`src/rtl/sevenseg_scan_driver_if.sv`:
```
//==============================================================================
// Module      : sevenseg_scan_driver_if
// Description : Load bus of the seven-segment scan driver. It carries the
//               packed digit codes, the decimal-point mask and the load strobe.
// Revision    : 1.0 - initial release
//==============================================================================
`timescale 1ns/1ps
`default_nettype none

interface sevenseg_scan_driver_if #(
    parameter int NUM_DIGITS = 4
);
    logic [4*NUM_DIGITS-1:0] digits_in;
    logic [NUM_DIGITS-1:0]   dp_in;
    logic                    ready;

    modport master (output digits_in, output dp_in, output ready);
    modport slave  (input  digits_in, input  dp_in, input  ready);
endinterface

`default_nettype wire

```
`src/rtl/sevenseg_scan_driver.sv`:
```
//==============================================================================
// Module      : sevenseg_scan_driver
// Description : Time-multiplexed seven-segment driver for NUM_DIGITS hex/BCD
//               digits. It has a shadow register loaded on ready, a prescaled
//               scan index, optional leading-zero blanking and configurable
//               output polarity. All outputs are registered.
// Revision    : 1.0 - initial release
//==============================================================================
`timescale 1ns/1ps
`default_nettype none

module sevenseg_scan_driver #(
    parameter int NUM_DIGITS     = 4,
    parameter int REFRESH_DIV    = 50000,
    parameter int HEX_EN         = 0,
    parameter int BLANK_LZ       = 1,
    parameter int SEG_ACTIVE_LOW = 1,
    parameter int AN_ACTIVE_LOW  = 1
) (
    input  wire logic                  clk,
    input  wire logic                  rst,        // asynchronous, active low
    sevenseg_scan_driver_if.slave      load_bus,
    output logic [6:0]                 segments,   // {g,f,e,d,c,b,a}
    output logic                       dp,
    output logic [NUM_DIGITS-1:0]      digit_sel,
    output logic                       frame_tick
);

    localparam int PRE_W = (REFRESH_DIV > 1) ? $clog2(REFRESH_DIV) : 1;
    localparam int IDX_W = (NUM_DIGITS  > 1) ? $clog2(NUM_DIGITS)  : 1;

    localparam logic [PRE_W-1:0]      PRE_LAST = PRE_W'(REFRESH_DIV - 1);
    localparam logic [IDX_W-1:0]      IDX_LAST = IDX_W'(NUM_DIGITS - 1);
    localparam logic [6:0]            SEG_INV  = (SEG_ACTIVE_LOW != 0) ? 7'h7F : 7'h00;
    localparam logic                  DP_INV   = (SEG_ACTIVE_LOW != 0);
    localparam logic [NUM_DIGITS-1:0] SEL_INV  = (AN_ACTIVE_LOW != 0) ? '1 : '0;
    localparam logic [6:0]            DASH     = 7'b1000000;

    logic [4*NUM_DIGITS-1:0] shadow_digits;
    logic [NUM_DIGITS-1:0]   shadow_dp;
    logic [PRE_W-1:0]        pre;
    logic [IDX_W-1:0]        idx;
    logic                    wrap_d;      // idx wrapped to 0 on the previous edge

    logic                    pre_wrap;
    logic                    idx_wrap;
    logic [3:0]              cur_code;
    logic                    cur_dp;
    logic                    cur_blank;
    logic [NUM_DIGITS-1:0]   sel_onehot;
    logic [NUM_DIGITS-1:0]   lz_zero;     // bit i: digits i..top are all zero
    logic [6:0]              seg_dec;

    assign pre_wrap = (pre == PRE_LAST);
    assign idx_wrap = (idx == IDX_LAST);

    // Shadow register: captures the load bus whenever ready is high.
    always_ff @(posedge clk or negedge rst) begin
        if (!rst) begin
            shadow_digits <= '0;
            shadow_dp     <= '0;
        end else if (load_bus.ready) begin
            shadow_digits <= load_bus.digits_in;
            shadow_dp     <= load_bus.dp_in;
        end
    end

    // Scan state: prescaler, digit index and a delayed wrap flag for frame_tick.
    always_ff @(posedge clk or negedge rst) begin
        if (!rst) begin
            pre    <= '0;
            idx    <= '0;
            wrap_d <= 1'b0;
        end else begin
            pre    <= pre_wrap ? '0 : pre + 1'b1;
            if (pre_wrap) begin
                idx <= idx_wrap ? '0 : idx + 1'b1;
            end
            wrap_d <= pre_wrap && idx_wrap;
        end
    end

    // Leading-zero map, built from the most significant digit downwards.
    always_comb begin
        logic all_zero;
        all_zero = 1'b1;
        lz_zero  = '0;
        for (int i = NUM_DIGITS - 1; i >= 0; i--) begin
            all_zero   = all_zero && (shadow_digits[4*i +: 4] == 4'd0);
            lz_zero[i] = all_zero;
        end
    end

    // Select the active digit's code, dp bit, one-hot enable and blank flag.
    always_comb begin
        cur_code   = 4'd0;
        cur_dp     = 1'b0;
        cur_blank  = 1'b0;
        sel_onehot = '0;
        for (int i = 0; i < NUM_DIGITS; i++) begin
            if (idx == IDX_W'(i)) begin
                cur_code      = shadow_digits[4*i +: 4];
                cur_dp        = shadow_dp[i];
                sel_onehot[i] = 1'b1;
                cur_blank     = (i != 0) && (BLANK_LZ != 0) && lz_zero[i];
            end
        end
    end

    // Active-high segment decode; codes 10-15 show letters or a dash.
    always_comb begin
        seg_dec = DASH;
        case (cur_code)
            4'h0: seg_dec = 7'b0111111;
            4'h1: seg_dec = 7'b0000110;
            4'h2: seg_dec = 7'b1011011;
            4'h3: seg_dec = 7'b1001111;
            4'h4: seg_dec = 7'b1100110;
            4'h5: seg_dec = 7'b1101101;
            4'h6: seg_dec = 7'b1111101;
            4'h7: seg_dec = 7'b0000111;
            4'h8: seg_dec = 7'b1111111;
            4'h9: seg_dec = 7'b1101111;
            4'hA: seg_dec = (HEX_EN != 0) ? 7'b1110111 : DASH;
            4'hB: seg_dec = (HEX_EN != 0) ? 7'b1111100 : DASH;
            4'hC: seg_dec = (HEX_EN != 0) ? 7'b0111001 : DASH;
            4'hD: seg_dec = (HEX_EN != 0) ? 7'b1011110 : DASH;
            4'hE: seg_dec = (HEX_EN != 0) ? 7'b1111001 : DASH;
            4'hF: seg_dec = (HEX_EN != 0) ? 7'b1110001 : DASH;
            default: seg_dec = DASH;
        endcase
    end

    // Output register: a blanked digit drives everything inactive.
    always_ff @(posedge clk or negedge rst) begin
        if (!rst) begin
            segments   <= SEG_INV;
            dp         <= DP_INV;
            digit_sel  <= SEL_INV;
            frame_tick <= 1'b0;
        end else begin
            if (cur_blank) begin
                segments  <= SEG_INV;
                dp        <= DP_INV;
                digit_sel <= SEL_INV;
            end else begin
                segments  <= seg_dec ^ SEG_INV;
                dp        <= cur_dp ^ DP_INV;
                digit_sel <= sel_onehot ^ SEL_INV;
            end
            frame_tick <= wrap_d;
        end
    end

endmodule

`default_nettype wire

```
`src/flat_wrapper.sv`:
```
// flat-port wrapper written by rule: the top's interface ports become plain ports
module sevenseg_scan_driver_flat 
#(
    parameter int NUM_DIGITS     = 4,
    parameter int REFRESH_DIV    = 50000,
    parameter int HEX_EN         = 0,
    parameter int BLANK_LZ       = 1,
    parameter int SEG_ACTIVE_LOW = 1,
    parameter int AN_ACTIVE_LOW  = 1
)
  (clk, rst, segments, dp, digit_sel, frame_tick, load_bus_digits_in, load_bus_dp_in, load_bus_ready);
  sevenseg_scan_driver_if #(.NUM_DIGITS(NUM_DIGITS)) load_bus_i ();
  input  wire logic clk;
  input  wire logic rst;
  output logic [6:0] segments;
  output logic dp;
  output logic [NUM_DIGITS-1:0] digit_sel;
  output logic frame_tick;
  input wire logic [$bits(load_bus_i.digits_in)-1:0] load_bus_digits_in;
  input wire logic [$bits(load_bus_i.dp_in)-1:0] load_bus_dp_in;
  input wire logic [$bits(load_bus_i.ready)-1:0] load_bus_ready;
  assign load_bus_i.digits_in = load_bus_digits_in;
  assign load_bus_i.dp_in = load_bus_dp_in;
  assign load_bus_i.ready = load_bus_ready;
  sevenseg_scan_driver #(.NUM_DIGITS(NUM_DIGITS), .REFRESH_DIV(REFRESH_DIV), .HEX_EN(HEX_EN), .BLANK_LZ(BLANK_LZ), .SEG_ACTIVE_LOW(SEG_ACTIVE_LOW), .AN_ACTIVE_LOW(AN_ACTIVE_LOW)) u_core (.clk(clk), .rst(rst), .load_bus(load_bus_i), .segments(segments), .dp(dp), .digit_sel(digit_sel), .frame_tick(frame_tick));
endmodule
```
`config.mk`:
```
export PLATFORM = asap7
export DESIGN_NAME = sevenseg_scan_driver_flat
export DESIGN_NICKNAME = d
export VERILOG_FILES = /design/src/rtl/sevenseg_scan_driver_if.sv /design/src/rtl/sevenseg_scan_driver.sv /design/src/flat_wrapper.sv
export SDC_FILE = /design/constraint.sdc
export NUM_CORES = 1
export LEC_CHECK = 0
export ABC_AREA = 1
export BUFFER_PORTS_ARGS = -buffer_cell BUFx2_ASAP7_75t_R
export CORE_ASPECT_RATIO = 1.2
export CORE_UTILIZATION = 43
export CORNER = BC
export CTS_CLUSTER_SIZE = 25
export DETAILED_ROUTE_END_ITERATION = 8
export GPL_TIMING_DRIVEN = 0
export HOLD_SLACK_MARGIN = 8.0
export PLACE_DENSITY = 0.61
export SLEW_MARGIN = 0
export SYNTH_ARGS = -nofsm -noshare
export SYNTH_HDL_FRONTEND = slang
export SYNTH_SLANG_ARGS = --single-unit
export TNS_END_PERCENT = 5
```
`constraint.sdc`:
```
# times in ps, capacitances in fF
create_clock -name clk -period 340 [get_ports clk]
set_clock_uncertainty 10 [all_clocks]
set_input_delay 34 -clock clk [delete_from_list [all_inputs] [get_ports clk]]
set_output_delay 34 -clock clk [all_outputs]
set_load 10 [all_outputs]
```
==> results of run 1 <==
-- through the flow --
stage               cells  hold slack [ps]  total power [W]  setup slack, ps  utilization
detailed placement    443             21.3         0.000285              116        0.516
global route          510             10.9         0.000427             96.9        0.570
CTS                   510             13.3         0.000413              108        0.570
floorplan             331            -1.79         0.000264              130            -
global placement      443             21.3         0.000284              117        0.516
finish                510             12.7         0.000411              108        0.570
-- worst min-delay path by stage --
stage	start	to	cells past startpoint	slack, ps
6_report	rst	u_core.pre[10]	1	13
2_1_floorplan	rst	u_core.digit_sel[0]	0	-2
5_1_grt	load_bus_ready	u_core.shadow_dp[0]	3	11
3_5_place_dp	u_core.wrap_d	u_core.frame_tick	1	21
3_3_place_gp	u_core.wrap_d	u_core.frame_tick	1	21
4_1_cts	load_bus_ready	u_core.shadow_digits[15]	3	13
-- registers in the layout (all words and copies together) (netlist names) --
signal	cells
u_core.segments	7
u_core.wrap_d	1
u_core.shadow_digits	16
u_core.idx	2
u_core.digit_sel	4
u_core.dp	1
u_core.frame_tick	1
u_core.pre	16
u_core.shadow_dp	4
-- synthesized netlist by cell type (4+ instances only) --
| cell | n | share of area |
|---|---|---|
| OAI21x1 | 15 | 0.043 |
| DFFASRHQNx1 | 52 | 0.48 |
| INVx1 | 38 | 0.040 |
| INVx2 | 4 | 0.0057 |
| NOR2x1 | 47 | 0.10 |
| AO21x1 | 23 | 0.049 |
| BUFx2 | 4 | 0.0071 |
| XOR2x2 | 8 | 0.031 |
| AOI21x1 | 13 | 0.037 |
| NOR2x2 | 4 | 0.014 |
| AND2x2 | 5 | 0.011 |
| AND3x1 | 6 | 0.013 |
| NAND2x1 | 31 | 0.066 |
| NAND3x1 | 4 | 0.016 |
| NOR3x1 | 8 | 0.031 |
-- kinds of logic after synthesis --
| logic type | count (synthesis) |
|---|---|
| compound gates | 55 |
| simple gates | 115 |
| flops | 52 |
| buf+inv | 48 |
| xor+xnor | 9 |
| other cells | 1 |
-- report_power, final --
| group | switching (W) | internal [W] | total [W] |
|---|---|---|---|
| sequential | 0.0000122 | 0.000180 | 0.000192 |
| clock | 0.0000694 | 0.0000438 | 0.000113 |
| combinational | 0.0000620 | 0.0000436 | 0.000106 |
| total | 0.000144 | 0.000268 | 0.000411 |
-- final cells by class --
class                      count  area share
clock buffer                   7      0.0126
tie                           52      0.0428
tap                           78      0.0428
sequential                    52       0.371
timing repair buffer          94       0.129
multi-input combinational    179       0.353
inverter                      42      0.0357
buffer                         6      0.0132
-- metal layers --
metal,global-route usage,part of all wire
M2,0.137,0.41
M3,0.135,0.50
M4,0.0231,0.047
M5,0.0219,0.033
M6,0,0
M7,0,0
-- timing repair --
action / 4_1_cts / 5_1_grt
hold buffers: 60 / 0
endpoints found under the hold margin: 20 / 0
setup buffers: 0 / 0
==> results.cfg, run 1 <==
[pwr]
leakagePower_nw = 24.5
power_density_mw_per_mm2 = 7740
ir_drop_mv = 2.57

[sta]
period_minus_slack_ps = 232
setup-tns-final_ps = 0
timing_hold_violations_final = 0
worst_slew_pin_slew_ps = 183
rsz0062_at_grt = false
slew_viol_final = 0
period_share = 0.682
relSlewSlack = 0.428
clock.fmax_mhz = 4310
finalSetupViolCount = 0

[finish]
drive_gt1_frac = 0.317
final_common_cell = BUFx2
fin_area_um2 = 53.1
syn2layout_area_growth_pct = 29.3
final_cell_mix = 104 x BUFx2, 52 x DFFASRHQNx1, 52 x TIEHIx1
fin_nets = 455
seqCellArea_um2 = 19.7
diodes = 0
multi_input_area_um2 = 18.7
nFillCells = 548

[floorplan]
die_h_um = 12.7
die_area_um2 = 139
io_pins = 36
start_util = 0.441
core-area_um2 = 93.3
die_x_um = 10.9
row_count = 39

[logic_synthesis]
ys_ff_latch = 52
synth_fa_ha_area_frac = 0
yosys_warnings = 1
synth-xor-area-share = 0.0351
syn-mean-instance-area_um2 = 0.147
yosys.area_share.simple = 0.280
async_flop_share = 1.00
synth_area_um2 = 41.1
synthFlopType = DFFASRHQNx1
netlist_instances = 280
seq_area_frac_synth = 0.480
synth_comb_area_leader = simple AND/OR/NAND/NOR gates
yosysUniqueCellTypes = 27
synth_compound_area_frac = 0.141

[clock_tree]
cts_buffer_depth = 2
htree_levels = 2
cts_tree = built
clock_sinks = 52
clk_latency_ps = 42
cts_resized = 0
numCtsBuffers = 5
cts_root_buf = BUFx2
path_clk_slew_ps = 33

[place]
placed_area_um2 = 48.1
dp_hpwl_um = 475
port_buffers = 34
gp_congestion = 0.510

[routing]
routed_wl_um = 664
wl_m4_um = 31
dr_wl_m3_um = 335
m2_length_um = 275
vias = 2665
drt_pass1_iterations = 4
via_per_inst = 5.23
drt_iter0_drc = 42
route.detailed.drc = 0
postRouteAntennaNets = 0
wl_per_cell_um = 1.30

[setup_path]
r2r.worst_path.cells = 7
cp_slowest_cell = DFFASRHQNx1
crit_chain = NOR2x2 -> AND2x4 -> INVx2 -> OAI21x1 -> NAND2x2 -> AOI21x1 -> NAND2x1
reg2reg_to = u_core.segments[4]
rrSetupSlack_ps = 108
crit_path_start_kind = flop
cp_data_arrival_time_ps = 251
worst-path-stages = 7
cp_max_fo = 7
path_buf_inv = 1
critPathTopFamily = simple AND/OR/NAND/NOR gates
critPathCaptureType = flop
crit_type = reg2reg
startpoint = u_core.idx[1]
cp-endpoint = u_core.segments[4]
cp_slowest_stage_delay_ps = 71
crit_required_ps = 359
r2r-start = u_core.idx[1]

[global_route]
grt.total_usage = 0.0648
grt_max_degree = 53
grt_pass1_wl_mm = 1.17
grt-ovfl-total = 0
first_global_vias = 2716

[status]
status = finished, final reports clean

[run]
max_cap_viol_count = 0

[hold_path]
hold_class = in2async
No activity file was read; power rests on OpenSTA's default activity.
==> inputs of run 2 (changes only) <==
- PLACE_DENSITY: 0.61 -> 0.64
- clock period: 340 -> 190 ps (I/O delays scaled with it)
==> results.cfg, run 2 (synthesis gave the netlist of run 1 again) <==
[floorplan]
core-area_um2 = 93.3
row_count = 39
die_x_um = 10.9
io_pins = 36
die_area_um2 = 139
die_h_um = 12.7
start_util = 0.441

[place]
place_ws_ps = -30.2
dp_hpwl_um = 467
port_buffers = 34
gp_congestion = 0.520
place_inst = 443

[finish]
nFillCells = 535
syn2layout_area_growth_pct = 38.1
drive_gt1_frac = 0.376
diodes = 0
fin_nets = 487
top_regs = u_core.pre: 16 flops, u_core.shadow_digits: 16 flops, u_core.segments: 7 flops
seqCellArea_um2 = 19.7
final_common_cell = BUFx2
final_cell_mix = 110 x BUFx2, 52 x DFFASRHQNx1, 52 x TIEHIx1
final_cells = 543
multi_input_area_um2 = 18.9

[setup_path]
reg2reg_to = u_core.segments[3]
crit_path_start_kind = flop
startpoint = u_core.idx[0]
critPathCaptureType = flop
crit_type = reg2reg
rrSetupSlack_ps = -12
cp_data_arrival_time_ps = 221
cp_max_fo = 5
crit_required_ps = 209
cp-endpoint = u_core.segments[3]
r2r-start = u_core.idx[0]
r2r.worst_path.cells = 10

[run]
max_cap_viol_count = 0

[pwr]
p_int_w = 0.000540
ir_drop_mv = 4.60
pwr-share-seq = 0.429
power_density_mw_per_mm2 = 14100
switching_share = 0.326
power_w = 0.000801
leakagePower_nw = 29.5
power_frac_comb = 0.250
clockPowerShare = 0.320
switching_power_w = 0.000261

[sta]
relSlewSlack = 0.426
period_minus_slack_ps = 202
rsz0062_at_grt = true
holdWs_ps = 6.11
slew_viol_final = 0
fin_ws_ps = -11.7
timing_hold_violations_final = 0
clock.fmax_mhz = 4960
worst_slew_pin_slew_ps = 184
period_share = 1.06
finalSetupViolCount = 7

[clock_tree]
numCtsBuffers = 5
htree_levels = 2
cts_root_buf = BUFx2
cts_tree = built
cts_buffer_depth = 2
clock_sinks = 52
path_clk_slew_ps = 32
clk_latency_ps = 43

[routing]
route.detailed.drc = 0
routed_wl_um = 690
via_per_inst = 5.23
drt_pass1_iterations = 2
postRouteAntennaNets = 0
vias = 2838
wl_per_cell_um = 1.27
drt_iter0_drc = 39

[global_route]
grt.total_usage = 0.0650
grt_max_degree = 53
first_global_vias = 2830
grt_pass1_wl_mm = 1.20
grt-ovfl-total = 0

[status]
violations = negative setup slack
status = finished, violations left

[hold_path]
hold_class = in2async
## run 2: cell types whose count changed in the layout (fill, tap and decap cells not counted), moves of 2 or more
cell	before	now
BUFx3	0	19
BUFx2	104	110
BUFx6f	1	4
BUFx4	0	2
INVx1	38	36
NAND2x1	31	29
NAND2x2	3	5
## run 2: worst max-delay path, cell delays in order (launching register included)
cell	delay [ps]
DFFASRHQNx1	46
BUFx6f	17
BUFx12f	15
AND2x4	17
NAND2x2	6
NAND2x1	8
NOR2x1	14
NAND2x2	14
AOI21x1	14
BUFx3	19
OAI21x1	6
## run 2: final cells by class
type,count,share of cell area
buffer,6,0.0144
sequential,52,0.347
clock buffer,8,0.0177
tap,78,0.0401
inverter,42,0.0342
tie,52,0.0401
multi-input combinational,179,0.333
timing repair buffer,126,0.173
## run 2: timing repair
action / 4_1_cts / 5_1_grt
hold buffers: 62 / 5
hold endpoints to repair: 60 / 5
gates resized for setup: 7 / 0
setup buffers: 16 / 7
pin swaps: 8 / 14
setup endpoints to repair: 14 / 14
gates cloned: 2 / 0
## run 2: how the worst min path moves through the flow
stage,depth (start not counted),slack [ps],from,end
CTS,5,9,load_bus_digits_in[8],u_core.shadow_digits[8]
floorplan,0,-17,rst,u_core.digit_sel[0]
finish,2,6,rst,u_core.shadow_digits[3]
global route,5,8,load_bus_dp_in[3],u_core.shadow_dp[3]
global placement,1,21,u_core.wrap_d,u_core.frame_tick
detailed placement,1,21,u_core.wrap_d,u_core.frame_tick
## run 2: per-stage QoR
stage / setup TNS [ps] / utilization / instance area [um2]
global route: -146 / 0.609 / 56.8
global placement: -231 / 0.516 / 48.1
finish: -66.4 / 0.609 / 56.8
floorplan: -125 / - / 43.3
CTS: -81.4 / 0.598 / 55.8
detailed placement: -245 / 0.516 / 48.1
## run 2: layer usage
layer  wire length (um)  share of wire  GRT usage  vias to the layer above
M6                    0              0          0                        0
M4                   41          0.059     0.0203                       23
M5                   21          0.030     0.0228                        0
M7                    0              0          0                        -
M3                  366           0.53      0.137                       86
M1                    -              -          -                     1189
M2                  260           0.38      0.138                     1540
## run 2: power groups by stage
stage / Sequential (W) / Combinational (W) / Clock [W]
3_3_place_gp: 0.000353 / 0.000155 / 0
4_1_cts: 0.000344 / 0.000195 / 0.000260
2_1_floorplan: 0.000351 / 0.000121 / 0
3_5_place_dp: 0.000354 / 0.000156 / 0
5_1_grt: 0.000346 / 0.000211 / 0.000271
6_report: 0.000344 / 0.000201 / 0.000256
==> inputs of run 3 (changes only) <==
- CORE_UTILIZATION: 43 -> 53
- PLACE_DENSITY: 0.64 -> 0.76
==> results.cfg, run 3 (synthesis gave the netlist of run 1 again) <==
[routing]
postRouteAntennaNets = 0
wl_per_cell_um = 1.32
m2_length_um = 239
vias = 2856
wl_m4_um = 53
routed_wl_um = 697
drt_pass1_iterations = 4
dr_wl_m3_um = 382
via_per_inst = 5.40
route.detailed.drc = 0
drt_iter0_drc = 75

[sta]
holdWs_ps = -2.13
relSlewSlack = 0.361
timing_hold_violations_final = 2
fin_ws_ps = -11.7
worst_slew_pin_slew_ps = 204
period_minus_slack_ps = 202
clock.fmax_mhz = 4960
period_share = 1.06
slew_viol_final = 0
finalSetupViolCount = 8
rsz0062_at_grt = true

[place]
port_buffers = 34
place_inst = 435
gp_congestion = 0.531
dp_hpwl_um = 451

[clock_tree]
cts_buffer_depth = 2
htree_levels = 2
path_clk_slew_ps = 31
cts_root_buf = BUFx2
cts_tree = built
clock_sinks = 52
clk_latency_ps = 41
numCtsBuffers = 5

[floorplan]
die_area_um2 = 117
row_count = 35
core-area_um2 = 75.5
start_util = 0.544
die_h_um = 11.6
io_pins = 36
die_x_um = 10.0

[hold_path]
hold_class = in2async

[global_route]
grt.total_usage = 0.0796
first_global_vias = 2898
grt_max_degree = 53
grt_pass1_wl_mm = 1.22
grt-ovfl-total = 0

[pwr]
ir_drop_mv = 4.19
leakagePower_nw = 28.8
power_density_mw_per_mm2 = 13200

[finish]
syn2layout_area_growth_pct = 36.6
drive_gt1_frac = 0.379
top_regs = u_core.pre: 16 flops, u_core.shadow_digits: 16 flops, u_core.segments: 7 flops
fin_nets = 481
final_cell_mix = 107 x BUFx2, 52 x DFFASRHQNx1, 52 x TIEHIx1
final_cells = 529
diodes = 0
final_common_cell = BUFx2

[status]
violations = negative hold slack, negative setup slack
status = finished, violations left

[setup_path]
cp_data_arrival_time_ps = 220
crit_required_ps = 208
cp_max_fo = 6
crit_type = reg2reg
critPathCaptureType = flop
crit_path_start_kind = flop

[run]
max_cap_viol_count = 0
[run 3: critical path, cell delays in order, from the launching register on]
cell and delay, ps:
DFFASRHQNx1 47, BUFx6f 19, NAND2x1 21, NOR2x1 15, NOR2x1 11, NAND2x1 14
BUFx3 17, AOI21x1 13, NAND2x1 9, OAI21x1 9
[run 3: final timing paths]
check	to	start	cells past startpoint	slack [ps]
worst min register to register	u_core.frame_tick	u_core.wrap_d	1	20
worst max-delay path	u_core.segments[1]	u_core.idx[1]	9	-12
worst min-delay path	u_core.pre[12]	rst	2	-2
max in group asynchronous	u_core.dp	rst	2	75
min in group clk	u_core.shadow_digits[3]	load_bus_ready	4	9
worst max register to register	u_core.segments[1]	u_core.idx[1]	9	-12
[run 3: what timing repair did]
| item | 4_1_cts | 5_1_grt |
|---|---|---|
| endpoints found under the setup margin | 14 | 14 |
| hold buffers | 62 | 0 |
| endpoints found under the hold margin | 60 | 0 |
| pin swaps | 8 | 10 |
| resized for setup | 10 | 7 |
| cloned | 2 | 0 |
| setup buffers | 19 | 3 |
[run 3: area by class of cell]
cell class	count	area, um2
Buffer	6	0.816
Clock buffer	8	0.685
Fill cell	389	19.4
Inverter	42	1.95
Multi-Input combinational cell	179	19.2
Sequential cell	52	19.7
Tap cell	70	2.04
Tie cell	52	2.27
Timing Repair Buffer	120	9.45
[run 3: layer usage]
| layer | GRT usage | up-vias | share of wire |
|---|---|---|---|
| M7 | 0 | - | 0 |
| M6 | 0 | 0 | 0 |
| M5 | 0.0233 | 0 | 0.032 |
| M4 | 0.0236 | 19 | 0.076 |
| M3 | 0.179 | 110 | 0.55 |
| M2 | 0.161 | 1550 | 0.34 |
| M1 | - | 1177 | - |
[run 3: power by group]
| part | internal, W | switching, W | leakage [nW] | total [W] |
|---|---|---|---|---|
| sequential | 0.000323 | 0.0000219 | 5.85 | 0.000344 |
| combinational | 0.0000869 | 0.000116 | 22.5 | 0.000203 |
| clock | 0.0000730 | 0.000120 | 0.457 | 0.000193 |
[run 3: stage by stage]
stage | instance area (um2) | TNS (ps) | setup WS [ps] | utilization | total power [W]
after floorplan | 43.3 | -125 | -18.6 | - | 0.000472
after global placement | 47.9 | -230 | -28.6 | 0.634 | 0.000508
after detailed placement | 47.9 | -243 | -28.7 | 0.634 | 0.000509
after CTS | 55.5 | -49.7 | -8.97 | 0.735 | 0.000742
after global routing | 56.1 | -118 | -18.5 | 0.743 | 0.000766
final | 56.1 | -56.7 | -11.7 | 0.743 | 0.000741
